--- src/rtl/mio_bus_sequencer.sv ---
// mio_bus_sequencer
// Multi-cycle sequencer for the shared memory/IO bus. It converts CPU
// MemRead/MemWrite into a strobe/MIO_ready handshake and stalls the CPU until
// the access completes. The bus is shared round-robin with a read-only device
// requester. Accesses that are never acknowledged are aborted after TIMEOUT
// cycles with zero read data and a sticky bus_err flag.
module mio_bus_sequencer #(
    parameter int ADDR_W  = 32,
    parameter int DATA_W  = 32,
    parameter int TIMEOUT = 255
) (
    input  logic              clk,
    input  logic              rst_n,
    // CPU data port
    input  logic              cpu_rd,
    input  logic              cpu_wr,
    input  logic [ADDR_W-1:0] cpu_addr,
    input  logic [DATA_W-1:0] cpu_wdata,
    output logic [DATA_W-1:0] cpu_rdata,
    output logic              cpu_stall,
    // Device read port
    input  logic              dev_req,
    input  logic [ADDR_W-1:0] dev_addr,
    output logic [DATA_W-1:0] dev_rdata,
    output logic              dev_ack,
    // Shared bus
    output logic [ADDR_W-1:0] bus_addr,
    output logic [DATA_W-1:0] bus_wdata,
    input  logic [DATA_W-1:0] bus_rdata,
    output logic              bus_rd,
    output logic              bus_wr,
    input  logic              MIO_ready,
    output logic              CPU_MIO,
    output logic              bus_err
);

    // Counter wide enough to hold TIMEOUT itself.
    localparam int CNT_W = (TIMEOUT < 2) ? 1 : $clog2(TIMEOUT + 1);
    // Abort fires on the last permitted wait cycle, so an access spends
    // exactly TIMEOUT cycles in its ACC state before being forced to DONE.
    localparam logic [CNT_W-1:0] CNT_LAST = CNT_W'(TIMEOUT - 1);

    typedef enum logic [2:0] {
        ST_IDLE     = 3'd0,
        ST_CPU_ACC  = 3'd1,
        ST_CPU_DONE = 3'd2,
        ST_DEV_ACC  = 3'd3,
        ST_DEV_DONE = 3'd4
    } state_e;

    localparam logic GRANT_CPU = 1'b0;
    localparam logic GRANT_DEV = 1'b1;

    state_e              state_q;
    logic                last_grant_q;
    logic [CNT_W-1:0]    cnt_q;
    logic                acc_rd_q;
    logic [ADDR_W-1:0]   bus_addr_q;
    logic [DATA_W-1:0]   bus_wdata_q;
    logic                bus_rd_q;
    logic                bus_wr_q;
    logic                cpu_mio_q;
    logic                dev_ack_q;
    logic                bus_err_q;
    logic [DATA_W-1:0]   cpu_rdata_q;
    logic [DATA_W-1:0]   dev_rdata_q;

    logic                cpu_req_s;
    logic                grant_cpu_s;

    assign cpu_req_s   = cpu_rd | cpu_wr;
    // On a tie the requester that was not served last wins.
    assign grant_cpu_s = cpu_req_s & (~dev_req | (last_grant_q == GRANT_DEV));

    // Sequencer FSM with registered bus strobes, ownership flag and handshakes.
    always_ff @(posedge clk or negedge rst_n) begin
        if (!rst_n) begin
            state_q      <= ST_IDLE;
            last_grant_q <= GRANT_DEV;
            cnt_q        <= '0;
            acc_rd_q     <= 1'b0;
            bus_addr_q   <= '0;
            bus_wdata_q  <= '0;
            bus_rd_q     <= 1'b0;
            bus_wr_q     <= 1'b0;
            cpu_mio_q    <= 1'b0;
            dev_ack_q    <= 1'b0;
            bus_err_q    <= 1'b0;
            cpu_rdata_q  <= '0;
            dev_rdata_q  <= '0;
        end else begin
            case (state_q)
                ST_IDLE: begin
                    if (grant_cpu_s) begin
                        state_q     <= ST_CPU_ACC;
                        bus_addr_q  <= cpu_addr;
                        bus_wdata_q <= cpu_wdata;
                        acc_rd_q    <= cpu_rd;
                        bus_rd_q    <= cpu_rd;
                        bus_wr_q    <= cpu_wr;
                        cpu_mio_q   <= 1'b1;
                        cnt_q       <= '0;
                    end else if (dev_req) begin
                        state_q     <= ST_DEV_ACC;
                        bus_addr_q  <= dev_addr;
                        bus_wdata_q <= '0;
                        acc_rd_q    <= 1'b1;
                        bus_rd_q    <= 1'b1;
                        bus_wr_q    <= 1'b0;
                        cpu_mio_q   <= 1'b0;
                        cnt_q       <= '0;
                    end else begin
                        state_q     <= ST_IDLE;
                    end
                end
                ST_CPU_ACC: begin
                    if (MIO_ready) begin
                        // Stores leave the load-data register untouched.
                        if (acc_rd_q) begin
                            cpu_rdata_q <= bus_rdata;
                        end else begin
                            cpu_rdata_q <= cpu_rdata_q;
                        end
                        bus_rd_q <= 1'b0;
                        bus_wr_q <= 1'b0;
                        state_q  <= ST_CPU_DONE;
                    end else if (cnt_q == CNT_LAST) begin
                        cpu_rdata_q <= '0;
                        bus_err_q   <= 1'b1;
                        bus_rd_q    <= 1'b0;
                        bus_wr_q    <= 1'b0;
                        cnt_q       <= cnt_q + CNT_W'(1);
                        state_q     <= ST_CPU_DONE;
                    end else begin
                        cnt_q <= cnt_q + CNT_W'(1);
                    end
                end
                ST_CPU_DONE: begin
                    // CPU commits on this edge; ownership is released.
                    cpu_mio_q    <= 1'b0;
                    last_grant_q <= GRANT_CPU;
                    state_q      <= ST_IDLE;
                end
                ST_DEV_ACC: begin
                    if (MIO_ready) begin
                        dev_rdata_q <= bus_rdata;
                        bus_rd_q    <= 1'b0;
                        dev_ack_q   <= 1'b1;
                        state_q     <= ST_DEV_DONE;
                    end else if (cnt_q == CNT_LAST) begin
                        dev_rdata_q <= '0;
                        bus_err_q   <= 1'b1;
                        bus_rd_q    <= 1'b0;
                        dev_ack_q   <= 1'b1;
                        cnt_q       <= cnt_q + CNT_W'(1);
                        state_q     <= ST_DEV_DONE;
                    end else begin
                        cnt_q <= cnt_q + CNT_W'(1);
                    end
                end
                ST_DEV_DONE: begin
                    dev_ack_q    <= 1'b0;
                    last_grant_q <= GRANT_DEV;
                    state_q      <= ST_IDLE;
                end
                default: begin
                    state_q   <= ST_IDLE;
                    bus_rd_q  <= 1'b0;
                    bus_wr_q  <= 1'b0;
                    cpu_mio_q <= 1'b0;
                    dev_ack_q <= 1'b0;
                end
            endcase
        end
    end

    // Stall is combinational so a fresh CPU request freezes the PC in its
    // first cycle; it is released only in CPU_DONE and forced low in reset.
    assign cpu_stall = rst_n & cpu_req_s & (state_q != ST_CPU_DONE);

    assign cpu_rdata = cpu_rdata_q;
    assign dev_rdata = dev_rdata_q;
    assign dev_ack   = dev_ack_q;
    assign bus_addr  = bus_addr_q;
    assign bus_wdata = bus_wdata_q;
    assign bus_rd    = bus_rd_q;
    assign bus_wr    = bus_wr_q;
    assign CPU_MIO   = cpu_mio_q;
    assign bus_err   = bus_err_q;

endmodule
--- config.mk ---
export PLATFORM = ihp-sg13g2
export DESIGN_NAME = mio_bus_sequencer
export DESIGN_NICKNAME = d
export VERILOG_FILES = /design/src/rtl/mio_bus_sequencer.sv
export SDC_FILE = /design/constraint.sdc
export NUM_CORES = 1
export LEC_CHECK = 0
export BUFFER_PORTS_ARGS = -buffer_cell sg13g2_buf_2
export CELL_PAD_IN_SITES_DETAIL_PLACEMENT = 1
export CELL_PAD_IN_SITES_GLOBAL_PLACEMENT = 2
export CORE_MARGIN = 20
export CORE_UTILIZATION = 35
export DETAILED_ROUTE_END_ITERATION = 12
export PLACE_DENSITY = 0.95
export SYNTH_ARGS = -nofsm -noshare
export SYNTH_HDL_FRONTEND = slang
export SYNTH_SLANG_ARGS = --single-unit
--- constraint.sdc ---
create_clock -name clk -period 2.3 [get_ports clk]
set_input_delay 0.46 -clock clk [delete_from_list [all_inputs] [get_ports clk]]
set_output_delay 0.46 -clock clk [all_outputs]
set_load 0.05 [all_outputs]
== Word-level counts from Yosys, hierarchy flattened ==
Index checks and enable logic that the tools add are counted.
Storage, ports and cells
  register bits after elaboration: 146
  word-level logic and storage cells: 90
Operators by class
  $add $sub $neg: 1
  equal/unequal tests: 12
  multiplexer cells: 33
  bitwise logic cells: 11
  reduce and logical (&&, ||, !) cells: 20
Operators with widths (count)
  2-to-1 mux 32 bit: 8
  2-to-1 mux 8 bit: 3
  case mux 8 bit (2 select lines): 1
  AND reduction 3 bit: 5
  2-to-1 mux 3 bit: 4
  AND reduction 2 bit: 5
  2-to-1 mux 1 bit: 9
  inequality test 3 bit, second input constant: 3
  case mux 3 bit (3 select lines): 1
  OR reduction 3 bit: 3
  adder 8 x 1 -> 8 bit, second input constant: 1
  equality test 8 bit, second input constant: 1
  nonzero test 2 bit: 4
  equality test 3 x 2 -> 1 bit, second input constant: 2
  NOT 1 bit: 6
  case mux 1 bit (2 select lines): 3
  case mux 1 bit (3 select lines): 2
  2-to-1 mux 2 bit: 2
  OR reduction 2 bit: 2
  AND 1 bit: 3
  equality test 3 x 1 -> 1 bit, second input constant: 1
  equality test 3 bit, second input constant: 1
  zero test 3 bit: 1
  inequality test 3 x 1 -> 1 bit, second input constant: 1
  4 further kinds: 5

== Logic depth before layout (Yosys ltp) ==
Gate-level depths: netlist of the first run.
  word-level depth: 5
  gate-level depth with buffers: 7

== Least setup slack after synthesis of the first run ==
Ideal clock, no wire load.
  path kind: input to register
  from: input cpu_wr
  to: register bus_addr_q[0] (netlist: bus_addr[0])
  arrival time: 1.237 ns
  required time: 2.177 ns
  slack: 0.940 ns
  stages on the path: 6
  path buffers: 2
  cell sequence: nor2_1 a21oi_1 buf_1 buf_1 mux2_1 mux2_1
On the way
  cells in the longest elaborated chain, start to end: 4
  elaborated cells between the ends (all ways): 5
  classes of those cells: mux: 1; bitwise: 2; reduce/logical: 2
Ends and longest elaborated chain
  start: declaration: RTL line 16  | input logic cpu_wr,
  OR 1 bit *: RTL line 71  | assign cpu_req_s = cpu_rd | cpu_wr;
  AND 1 bit *: RTL line 73  | assign grant_cpu_s = cpu_req_s & (~dev_req | (last_grant_q == GRANT_DEV));
  nonzero test 2 bit (no source line)
  AND reduction 2 bit (no source line)
  end signal: assignment: RTL line 96  | bus_addr_q <= cpu_addr;
  end signal: assignment: RTL line 105  | bus_addr_q <= dev_addr;
  end: declaration: RTL line 58  | logic [ADDR_W-1:0] bus_addr_q;
Every way passes the cells marked *; elsewhere a longest branch is shown, timed or not.
A chain may end at the register's enable or synchronous reset.

== Worst setup path in the final report of the first run ==
  from: register state_q[1]
  to: output cpu_stall
On the way
  cells in the longest elaborated chain, start to end: 2
Ends and longest elaborated chain
  start: declaration: RTL line 54  | state_e state_q;
  start signal: assignment: RTL line 78  | state_q <= ST_IDLE;
  start signal: assignment: RTL line 95  | state_q <= ST_CPU_ACC;
  start signal: assignment: RTL line 104  | state_q <= ST_DEV_ACC;
  inequality test 3 x 2 -> 1 bit: RTL line 179  | assign cpu_stall = rst_n & cpu_req_s & (state_q != ST_CPU_DONE);
  AND 1 bit: RTL line 179
  end: declaration: RTL line 20  | output logic cpu_stall,
Every way passes these cells.

==> results of run 1 <==
[layer usage]
layer | global-route usage (%) | part of all wire (%) | up-vias
Metal5 | 0 | 0 | -
Metal4 | 0 | 0.80 | 0
Metal3 | 13.0 | 45 | 40
Metal2 | 20.3 | 54 | 2483
Metal1 | - | - | 2781
[stage by stage]
stage	hold WS, ns	instance area, um^2	util, %	instances	worst slack (ns)
CTS	0.240	15800	49.0	951	0.588
finish	0.267	15800	49.0	951	0.627
global route	0.235	15800	49.0	951	0.492
floorplan	0.270	11600	-	593	0.940
global placement	0.271	14200	44.1	888	0.579
detailed placement	0.276	14200	44.1	888	0.508
[state kept, by name, summed over array words and instances (netlist names)]
register	cells
dev_ack	1
cpu_rdata	32
bus_addr	32
bus_wdata	32
last_grant_q	1
bus_err	1
cnt_q	8
bus_rd	1
bus_wr	1
CPU_MIO	1
state_q	3
dev_rdata	32
acc_rd_q	1
[critical path: cells and delay by family, from the launching register on]
family	cells	cell delay, ns
and+or+nand+nor	1	0.16
DFF	1	0.24
buffers and inverters	2	0.35
AOI/OAI and AO/OA	1	0.09
[cell families (layout without fill, tap and decap cells)]
logic type	after synthesis	in the layout	share of synthesized area, %
xor+xnor	3	3	0.376
flops	146	146	61.7
mux	66	66	10.3
compound gates	119	119	10.6
buf+inv	108	466	6.01
simple gates	151	151	11.0
[path summary, 6_finish.rpt]
kind / start / end / depth (start not counted)
min: bus_rdata[5] / dev_rdata[5]$_DFFE_PN0P_ / 3
max: state_q[1]$_DFFE_PN0P_ / cpu_stall / 4
min reg2reg: bus_wdata[29]$_DFFE_PN0P_ / bus_wdata[29]$_DFFE_PN0P_ / 2
max in group asynchronous: rst_n / bus_wdata[4]$_DFFE_PN0P_ / 4
max reg2reg: state_q[0]$_DFFE_PN0P_ / cpu_rdata[28]$_DFFE_PN0P_ / 6
min in group asynchronous: rst_n / dev_rdata[26]$_DFFE_PN0P_ / 1
[cell type report]
class                      count  area share (%)
sequential                   146            45.3
clock inverter                14           0.483
multi-input combinational    339            23.7
clock buffer                  49            9.53
inverter                      71            2.45
timing repair buffer         332            18.5
[placed cells by master, fill, tap and decap left out]
master,count
buf_16,16
buf_1,60
nand2b_1,3
o21ai_1,74
inv_1,85
a21o_1,37
buf_8,34
nor3_1,4
a21oi_1,5
or3_1,1
nor2_1,8
mux2_1,66
nor4_2,1
xor2_1,1
a22oi_1,1
nand2_1,76
and3_1,3
a221oi_1,1
and4_1,1
nand4_1,3
and2_1,34
dfrbpq_1,146
nor3_2,1
nor2b_1,2
nand3_1,9
xnor2_1,2
nor4_1,3
buf_2,271
or4_1,2
a21oi_2,1
[power breakdown]
part / switching, mW / internal, mW
Clock: 0.897 / 2.08
Combinational: 2.83 / 1.33
Sequential: 0.373 / 4.99
Total: 4.10 / 8.39
==> flow_summary.yaml, run 1 <==
clock_tree:
  cts_buffer_depth: 3
  cts_inserted_buffers: 49
  clk_latency_ns: 0.36
  cts_root_buffer: "buf_8"
  cts.repair.resized: 0
  clk_pin_slew_worst_paths_ns: 0.03
  hold_buffers: 0
  postCtsSetupRepairBufs: 0
  h-tree-depth: 5
  cts_tree: "built"
  cts.sinks: 146
synth:
  ys_ff_latch: 146
  synth_fp_nets: 727
  syn_area_per_cell_um2: 19.6
  yosysSeqAreaShare_pct: 61.7
  synth.most_common_cell: "dfrbpq_1"
  syn-cell-area_um2: 11600
  ys_warn_count: 1
  syn_inst: 593
  synth_top_area_share_pct: 61.7
  yosys.area.top_type: "dfrbpq_1"
  synthTopCellsByArea: "dfrbpq_1 62%, mux2_1 10%, o21ai_1 5.8%"
  synth_common_cells: "146 x dfrbpq_1, 76 x nand2_1, 74 x o21ai_1, 71 x inv_1, 66 x mux2_1"
  synth-main-ff-cell: "dfrbpq_1"
  yosysUniqueCellTypes: 29
status:
  violations: "max-fanout violations"
  status: "complete, but fails checks"
global_route:
  grt_use_total_pct: 8.15
  grt_pass1_wl_um: 45000
  antenna_found_initial: 0
  grt_overflow: 0
  grt_max_degree: 17
  grt_pass1_vias: 5859
floorplanning:
  die_h_um: 222
  core-area_um2: 32200
  die_x_um: 222
  num_io_pins: 268
  initial_core_util_pct: 36.0
  rows: 47
  taps: 0
  dieArea_um2: 49300
setup_path:
  critical_path.max_stage_delay_ns: 0.24
  crit_arrival_ns: 1.21
  crit_required_ns: 1.84
  critical_path.max_fanout: 8
  r2r_setup_slack_ns: 0.72
  end_kind: "primary output"
  slowest_stage: "dfrbpq_1"
  worstPathCellList: "buf_1, nor2b_1, a21oi_1, buf_2"
  start_kind: "flop"
  critical_path_class: "flop to primary output"
final_layout:
  final-seq-area_um2: 7150
  nFillCells: 2151
  multi_input_area_um2: 3750
  post_route_cells_drive_above_1_share_pct: 34.1
  n_antenna_cell: 0
  synthToLayoutAreaGrowth_pct: 36.1
  nets: 1073
power:
  p_leak_nw: 1060
  ir_worst_vdd_uv: 6620
  p_per_area_nw_per_um2: 791
  power.total_mw: 12.5
route:
  viasPerCell: 5.58
  final_antenna_net_count: 0
  routedWlPerCell_um: 31.9
  metal3_wirelength_um: 13600
  drtPass1Iterations: 4
  drcViolationCount: 0
  metal2_length_um: 16400
  finalWirelength_um: 30300
  via_count: 5304
  metal4_length_um: 242
  dr.first_iter.drc_count: 159
timing:
  hold_violations: 0
  tns_ns: 0
  fanout_violations: 1
  drv_slew: 0
  slew_headroom_pct: 82.6
  timing.final.crit_share_pct: 72.7
  tightest_slew_ns: 0.436
  skew_ns: 0.00540
  setup_viol: 0
  fmax_mhz: 598
  min_period_ns: 1.67
  rsz0062_at_grt: "false"
place:
  hpwlAfterDp_um: 24400
  gp_congestion: 0.557
  io_buffers: 267
job:
  max_cap_violations: 0
hold_path:
  min_path_type: "primary input to flop"
(Power assumes the default switching activity.)
==> inputs of run 2 (changes only) <==
Settings changed: CORE_UTILIZATION 35 to 32, PLACE_DENSITY 0.95 to 0.93.
Clock period 2.3 ns to 1.7 ns, I/O delays scaled along.
==> run 2 against run 1 <==
Effect of this change:
- the flow still finishes with violations (max-fanout violations)
- die area increased by 7.7%
- sequential power up 36%
- clock-buffer cell count stayed put
- via count up 0.45%
- global-route usage is 0.39 points lower
- total power increased by 37%
- largest power group unchanged
==> flow_summary.yaml, run 2 (synthesis results as in run 1) <==
power:
  ir_worst_vdd_uv: 16000
  power_frac_clock_pct: 23.9
  seqPwrFrac_pct: 42.6
  p_per_area_nw_per_um2: 1070
  power.internal_mw: 11.4
  power.total_mw: 17.1
  power_frac_comb_pct: 33.4
  sw_frac_of_total_pct: 33.0
  p_leak_nw: 1240
  p_switching_mw: 5.64
final_layout:
  mostFrequentLayoutCells: "272 x buf_2, 146 x dfrbpq_1, 85 x inv_1"
  post_route_cells_drive_above_1_share_pct: 34.2
  nFillCells: 2370
  layout_commonest_cell: "buf_2"
  n_antenna_cell: 0
  multi_input_area_um2: 3750
  synthToLayoutAreaGrowth_pct: 37.5
  final-seq-area_um2: 7150
  nets: 1087
timing:
  tns_ns: 0
  fmax_mhz: 710
  fanout_violations: 1
  skew_ns: 0.0122
  hold_ws_ns: 0.134
  min_period_ns: 1.41
  timing.final.crit_share_pct: 82.9
  hold_violations: 0
  rsz0062_at_grt: "false"
  drv_slew: 0
  setup_viol: 0
  tightest_slew_ns: 0.390
  slew_headroom_pct: 84.4
clock_tree:
  postCtsSetupRepairBufs: 0
  cts_buffer_depth: 3
  cts_root_buffer: "buf_8"
  cts_inserted_buffers: 49
  cts.sinks: 146
  clk_pin_slew_worst_paths_ns: 0.03
  h-tree-depth: 5
  hold_buffers: 0
  cts_tree: "built"
  cts.repair.resized: 0
  clk_latency_ns: 0.37
hold_path:
  whs_path_depth: 3
  min_path_type: "primary input to flop"
setup_path:
  critical_path.max_stage_delay_ns: 0.34
  start_kind: "flop"
  worstPathCellList: "nor2b_1, and3_1, buf_1, nand2_1, o21ai_1"
  end_kind: "flop"
  r2r_setup_slack_ns: 0.29
  reg2reg_to: "dev_rdata[2]$_DFFE_PN0P_"
  critical_path_class: "flop to flop"
  rr_worst_depth: 5
  critPathBufInv: 1
  crit_required_ns: 1.93
  r2r-start: "state_q[0]$_DFFE_PN0P_"
  cp.depth: 5
  crit_family: "simple AND/OR/NAND/NOR gates"
  slowest_stage: "and3_1"
  crit_arrival_ns: 1.64
  cp-startpoint: "state_q[0]$_DFFE_PN0P_"
  critical_path.max_fanout: 8
  cp-endpoint: "dev_rdata[2]$_DFFE_PN0P_"
route:
  metal3_wirelength_um: 14900
  metal2_length_um: 16500
  finalWirelength_um: 31500
  via_count: 5328
  routedWlPerCell_um: 32.7
  final_antenna_net_count: 0
  drcViolationCount: 0
  metal4_length_um: 178
  dr.first_iter.drc_count: 139
  viasPerCell: 5.52
  drtPass1Iterations: 4
floorplanning:
  initial_core_util_pct: 32.9
  num_io_pins: 268
  die_x_um: 230
  dieArea_um2: 53100
  taps: 0
  core-area_um2: 35200
  die_h_um: 230
  rows: 49
status:
  violations: "max-fanout violations"
  status: "complete, but fails checks"
place:
  io_buffers: 267
  hpwlAfterDp_um: 25100
  gp_congestion: 0.547
global_route:
  antenna_found_initial: 0
  grt_pass1_vias: 5960
  grt_overflow: 0
  grt_use_total_pct: 7.76
  grt_max_degree: 17
  grt_pass1_wl_um: 45900
job:
  max_cap_violations: 0
==> run 2: cell count changes in the layout (fill, tap and decap cells not counted) <==
cell   before  now
buf_1      60   68
buf_2     271  272
buf_4       0    3
buf_8      34   36
==> run 2: area by class of cell <==
class	count	share of cell area (%)
clock buffers	49	9.44
clock inverters	14	0.478
inverters	71	2.42
multi-input cells	339	23.5
flip-flops and latches	146	44.9
repair buffers	346	19.3
==> run 2: worst min-delay path by stage <==
stage	startpoint	endpoint	slack (ns)
after floorplan	cnt_q[6]$_DFFE_PN0P_	cnt_q[6]$_DFFE_PN0P_	0.27
after global placement	bus_wdata[1]$_DFFE_PN0P_	bus_wdata[1]$_DFFE_PN0P_	0.27
after detailed placement	bus_wdata[19]$_DFFE_PN0P_	bus_wdata[19]$_DFFE_PN0P_	0.28
after CTS	bus_rdata[1]	dev_rdata[1]$_DFFE_PN0P_	0.10
after global routing	bus_rdata[1]	dev_rdata[1]$_DFFE_PN0P_	0.09
final	bus_rdata[1]	dev_rdata[1]$_DFFE_PN0P_	0.13
==> run 2: worst min-delay path: cells and delay by family <==
kind | cells | cell delay [ns]
AND/OR/NAND/NOR | 1 | 0.03
buffers and inverters | 1 | 0.06
AO/OA/AOI/OAI | 1 | 0.04
==> run 2: power groups by stage <==
stage / Clock (mW) / Sequential, mW / Combinational (mW)
2_1_floorplan: 0 / 9.48 / 1.58
5_1_grt: 4.31 / 7.40 / 6.08
4_1_cts: 4.14 / 7.29 / 5.80
3_5_place_dp: 0 / 7.31 / 5.78
3_3_place_gp: 0 / 7.28 / 5.68
6_report: 4.08 / 7.28 / 5.71
==> run 2: metal layers <==
metal | share of wire (%) | global-route usage, %
Metal2 | 52 | 18.8
Metal3 | 47 | 12.9
Metal4 | 0.56 | 0
Metal5 | 0 | 0
==> run 2: metrics by stage <==
stage          instances  worst slack (ns)  util (%)  area, um^2
6_report             965             0.291      45.3       15900
3_3_place_gp         902             0.275      40.8       14400
4_1_cts              965             0.264      45.3       15900
5_1_grt              965             0.189      45.3       15900
2_1_floorplan        593             0.460         -       11600
3_5_place_dp         902             0.201      40.8       14400
==> inputs of run 3 (changes only) <==
Settings changed: CORE_UTILIZATION 32 to 29, PLACE_DENSITY 0.93 to 0.89.
Clock period 1.7 ns to 1.14 ns, I/O delays scaled along.
==> run 3 against run 2 <==
Effect of this change:
- the flow still finishes with violations (max-fanout violations)
- first-iteration DRC count up 14%
- global-route usage is 0.47 points lower
- total power increased by 53%
- largest power group unchanged
- worst hold slack worse by 0.11 ns
- worst setup slack worse by 0.28 ns
- utilization decreased by 2.4 points
- critical endpoint is now dev_rdata[14]$_DFFE_PN0P_
- via count up 1.6%
==> flow_summary.yaml, run 3 (synthesis results as in run 1) <==
setup_path:
  critical_path_class: "flop to flop"
  critical_path.max_fanout: 8
  critical_path.max_stage_delay_ns: 0.23
  end_kind: "flop"
  crit_family: "simple AND/OR/NAND/NOR gates"
  crit_required_ns: 1.38
  critPathBufInv: 3
  rr_worst_depth: 7
  r2r-start: "cnt_q[2]$_DFFE_PN0P_"
  worstPathCellList: "nand3_1, buf_1, or4_1, a21oi_2, buf_8, buf_16, o21ai_1"
  slowest_stage: "or4_1"
  crit_arrival_ns: 1.37
  start_kind: "flop"
  cp-startpoint: "cnt_q[2]$_DFFE_PN0P_"
  cp.depth: 7
power:
  p_leak_nw: 1450
  seqPwrFrac_pct: 41.5
  power.internal_mw: 17.6
  power_frac_comb_pct: 35.3
  sw_frac_of_total_pct: 32.6
  ir_worst_vdd_uv: 18300
  p_switching_mw: 8.49
  power_frac_clock_pct: 23.2
  p_per_area_nw_per_um2: 1550
floorplanning:
  die_x_um: 240
  num_io_pins: 268
  core-area_um2: 39200
  die_h_um: 240
  rows: 52
  taps: 0
  initial_core_util_pct: 29.5
  dieArea_um2: 57600
timing:
  fmax_mhz: 884
  skew_ns: 0.00760
  setup_viol: 0
  slew_headroom_pct: 91.0
  fanout_violations: 1
  tightest_slew_ns: 0.226
  drv_slew: 0
  rsz0062_at_grt: "true"
  hold_violations: 0
  timing.final.crit_share_pct: 99.3
  setup_ws_ns: 0.00818
  min_period_ns: 1.13
global_route:
  grt_use_total_pct: 7.30
  grt_pass1_vias: 6111
  grt_pass1_wl_um: 47600
  antenna_found_initial: 0
  grt_overflow: 0
  grt_max_degree: 17
final_layout:
  nFillCells: 2652
  post_route_cells_drive_above_1_share_pct: 40.0
  instances_no_fill: 1006
  nets: 1128
  final_design_area_no_fill_um2: 16800
  mostFrequentLayoutCells: "296 x buf_2, 143 x dfrbpq_1, 84 x inv_1"
  synthToLayoutAreaGrowth_pct: 45.0
  layout_commonest_cell: "buf_2"
  n_antenna_cell: 0
route:
  final_antenna_net_count: 0
  finalWirelength_um: 32200
  drtPass1Iterations: 4
  dr.first_iter.drc_count: 159
  via_count: 5412
  drcViolationCount: 0
  viasPerCell: 5.38
  routedWlPerCell_um: 32.0
job:
  max_cap_violations: 0
hold_path:
  min_path_type: "primary input to flop"
  hold_start: "bus_rdata[25]"
  whs_path_depth: 3
clock_tree:
  clk_pin_slew_worst_paths_ns: 0.03
  cts_buffer_depth: 3
  cts_inserted_buffers: 49
  hold_buffers: 0
  clk_latency_ns: 0.37
  cts.sinks: 146
  cts_root_buffer: "buf_8"
  h-tree-depth: 5
  cts_tree: "built"
place:
  hpwlAfterDp_um: 26000
  placed_area_um2: 14900
  pre_cts_slack_ns: -0.0763
  gp_congestion: 0.590
  io_buffers: 267
  dp_cells: 932
status:
  violations: "max-fanout violations"
  status: "complete, but fails checks"
## run 3: final cells by class
class | instances | area [um^2] | area share (%)
Inverter | 71 | 392 | 2.33
Sequential cell | 146 | 7160 | 42.6
Multi-Input combinational cell | 339 | 3800 | 22.6
Clock buffer | 49 | 1500 | 8.94
Timing Repair Buffer | 387 | 3890 | 23.1
Clock inverter | 14 | 76.2 | 0.453
## run 3: path summary, 6_finish.rpt
path,slack (ns),end
setup / recovery,0.008,dev_rdata[14]$_DFFE_PN0P_
hold / removal,0.03,dev_rdata[25]$_DFFE_PN0P_
setup reg to reg,0.008,dev_rdata[14]$_DFFE_PN0P_
hold reg to reg,0.28,bus_wdata[29]$_DFFE_PN0P_
max in group asynchronous,0.53,bus_addr[16]$_DFFE_PN0P_
min in group asynchronous,0.23,cnt_q[2]$_DFFE_PN0P_
## run 3: repair_timing
action,4_1_cts,5_1_grt
setup buffers,0,12
pin swaps,0,11
hold endpoints to repair,0,0
resized for setup,9,40
endpoints found under the setup margin,27,124
cloned,0,0
## run 3: stage by stage
step / hold WS, ns / util (%) / setup TNS, ns / power (mW)
2_1_floorplan: 0.270 / - / 0 / 16.5
3_5_place_dp: 0.279 / 37.9 / -3.05 / 19.8
3_3_place_gp: 0.272 / 37.9 / -1.31 / 19.7
6_report: 0.0284 / 42.9 / 0 / 26.1
5_1_grt: 0.00412 / 42.9 / -2.78 / 27.2
4_1_cts: 0.00829 / 42.0 / -0.0368 / 26.0
## run 3: power by group through the flow
stage | clock network, mW | registers [mW] | logic [mW]
6_report | 6.05 | 10.8 | 9.20
5_1_grt | 6.38 | 11.0 | 9.79
4_1_cts | 6.13 | 10.9 | 9.02
3_5_place_dp | 0 | 10.9 | 8.96
3_3_place_gp | 0 | 10.8 | 8.83
2_1_floorplan | 0 | 14.1 | 2.35
## run 3: layer usage
metal	global-route usage, %	vias to the layer above	wire [um]
Metal5	0	-	0
Metal4	0	0	162
Metal3	11.8	27	14700
Metal2	18.0	2498	17300
Metal1	-	2887	-
## run 3: worst min-delay path, cell delays in order
cell and delay, ns:
buf_2 0.07, nand2_1 0.03, o21ai_1 0.04
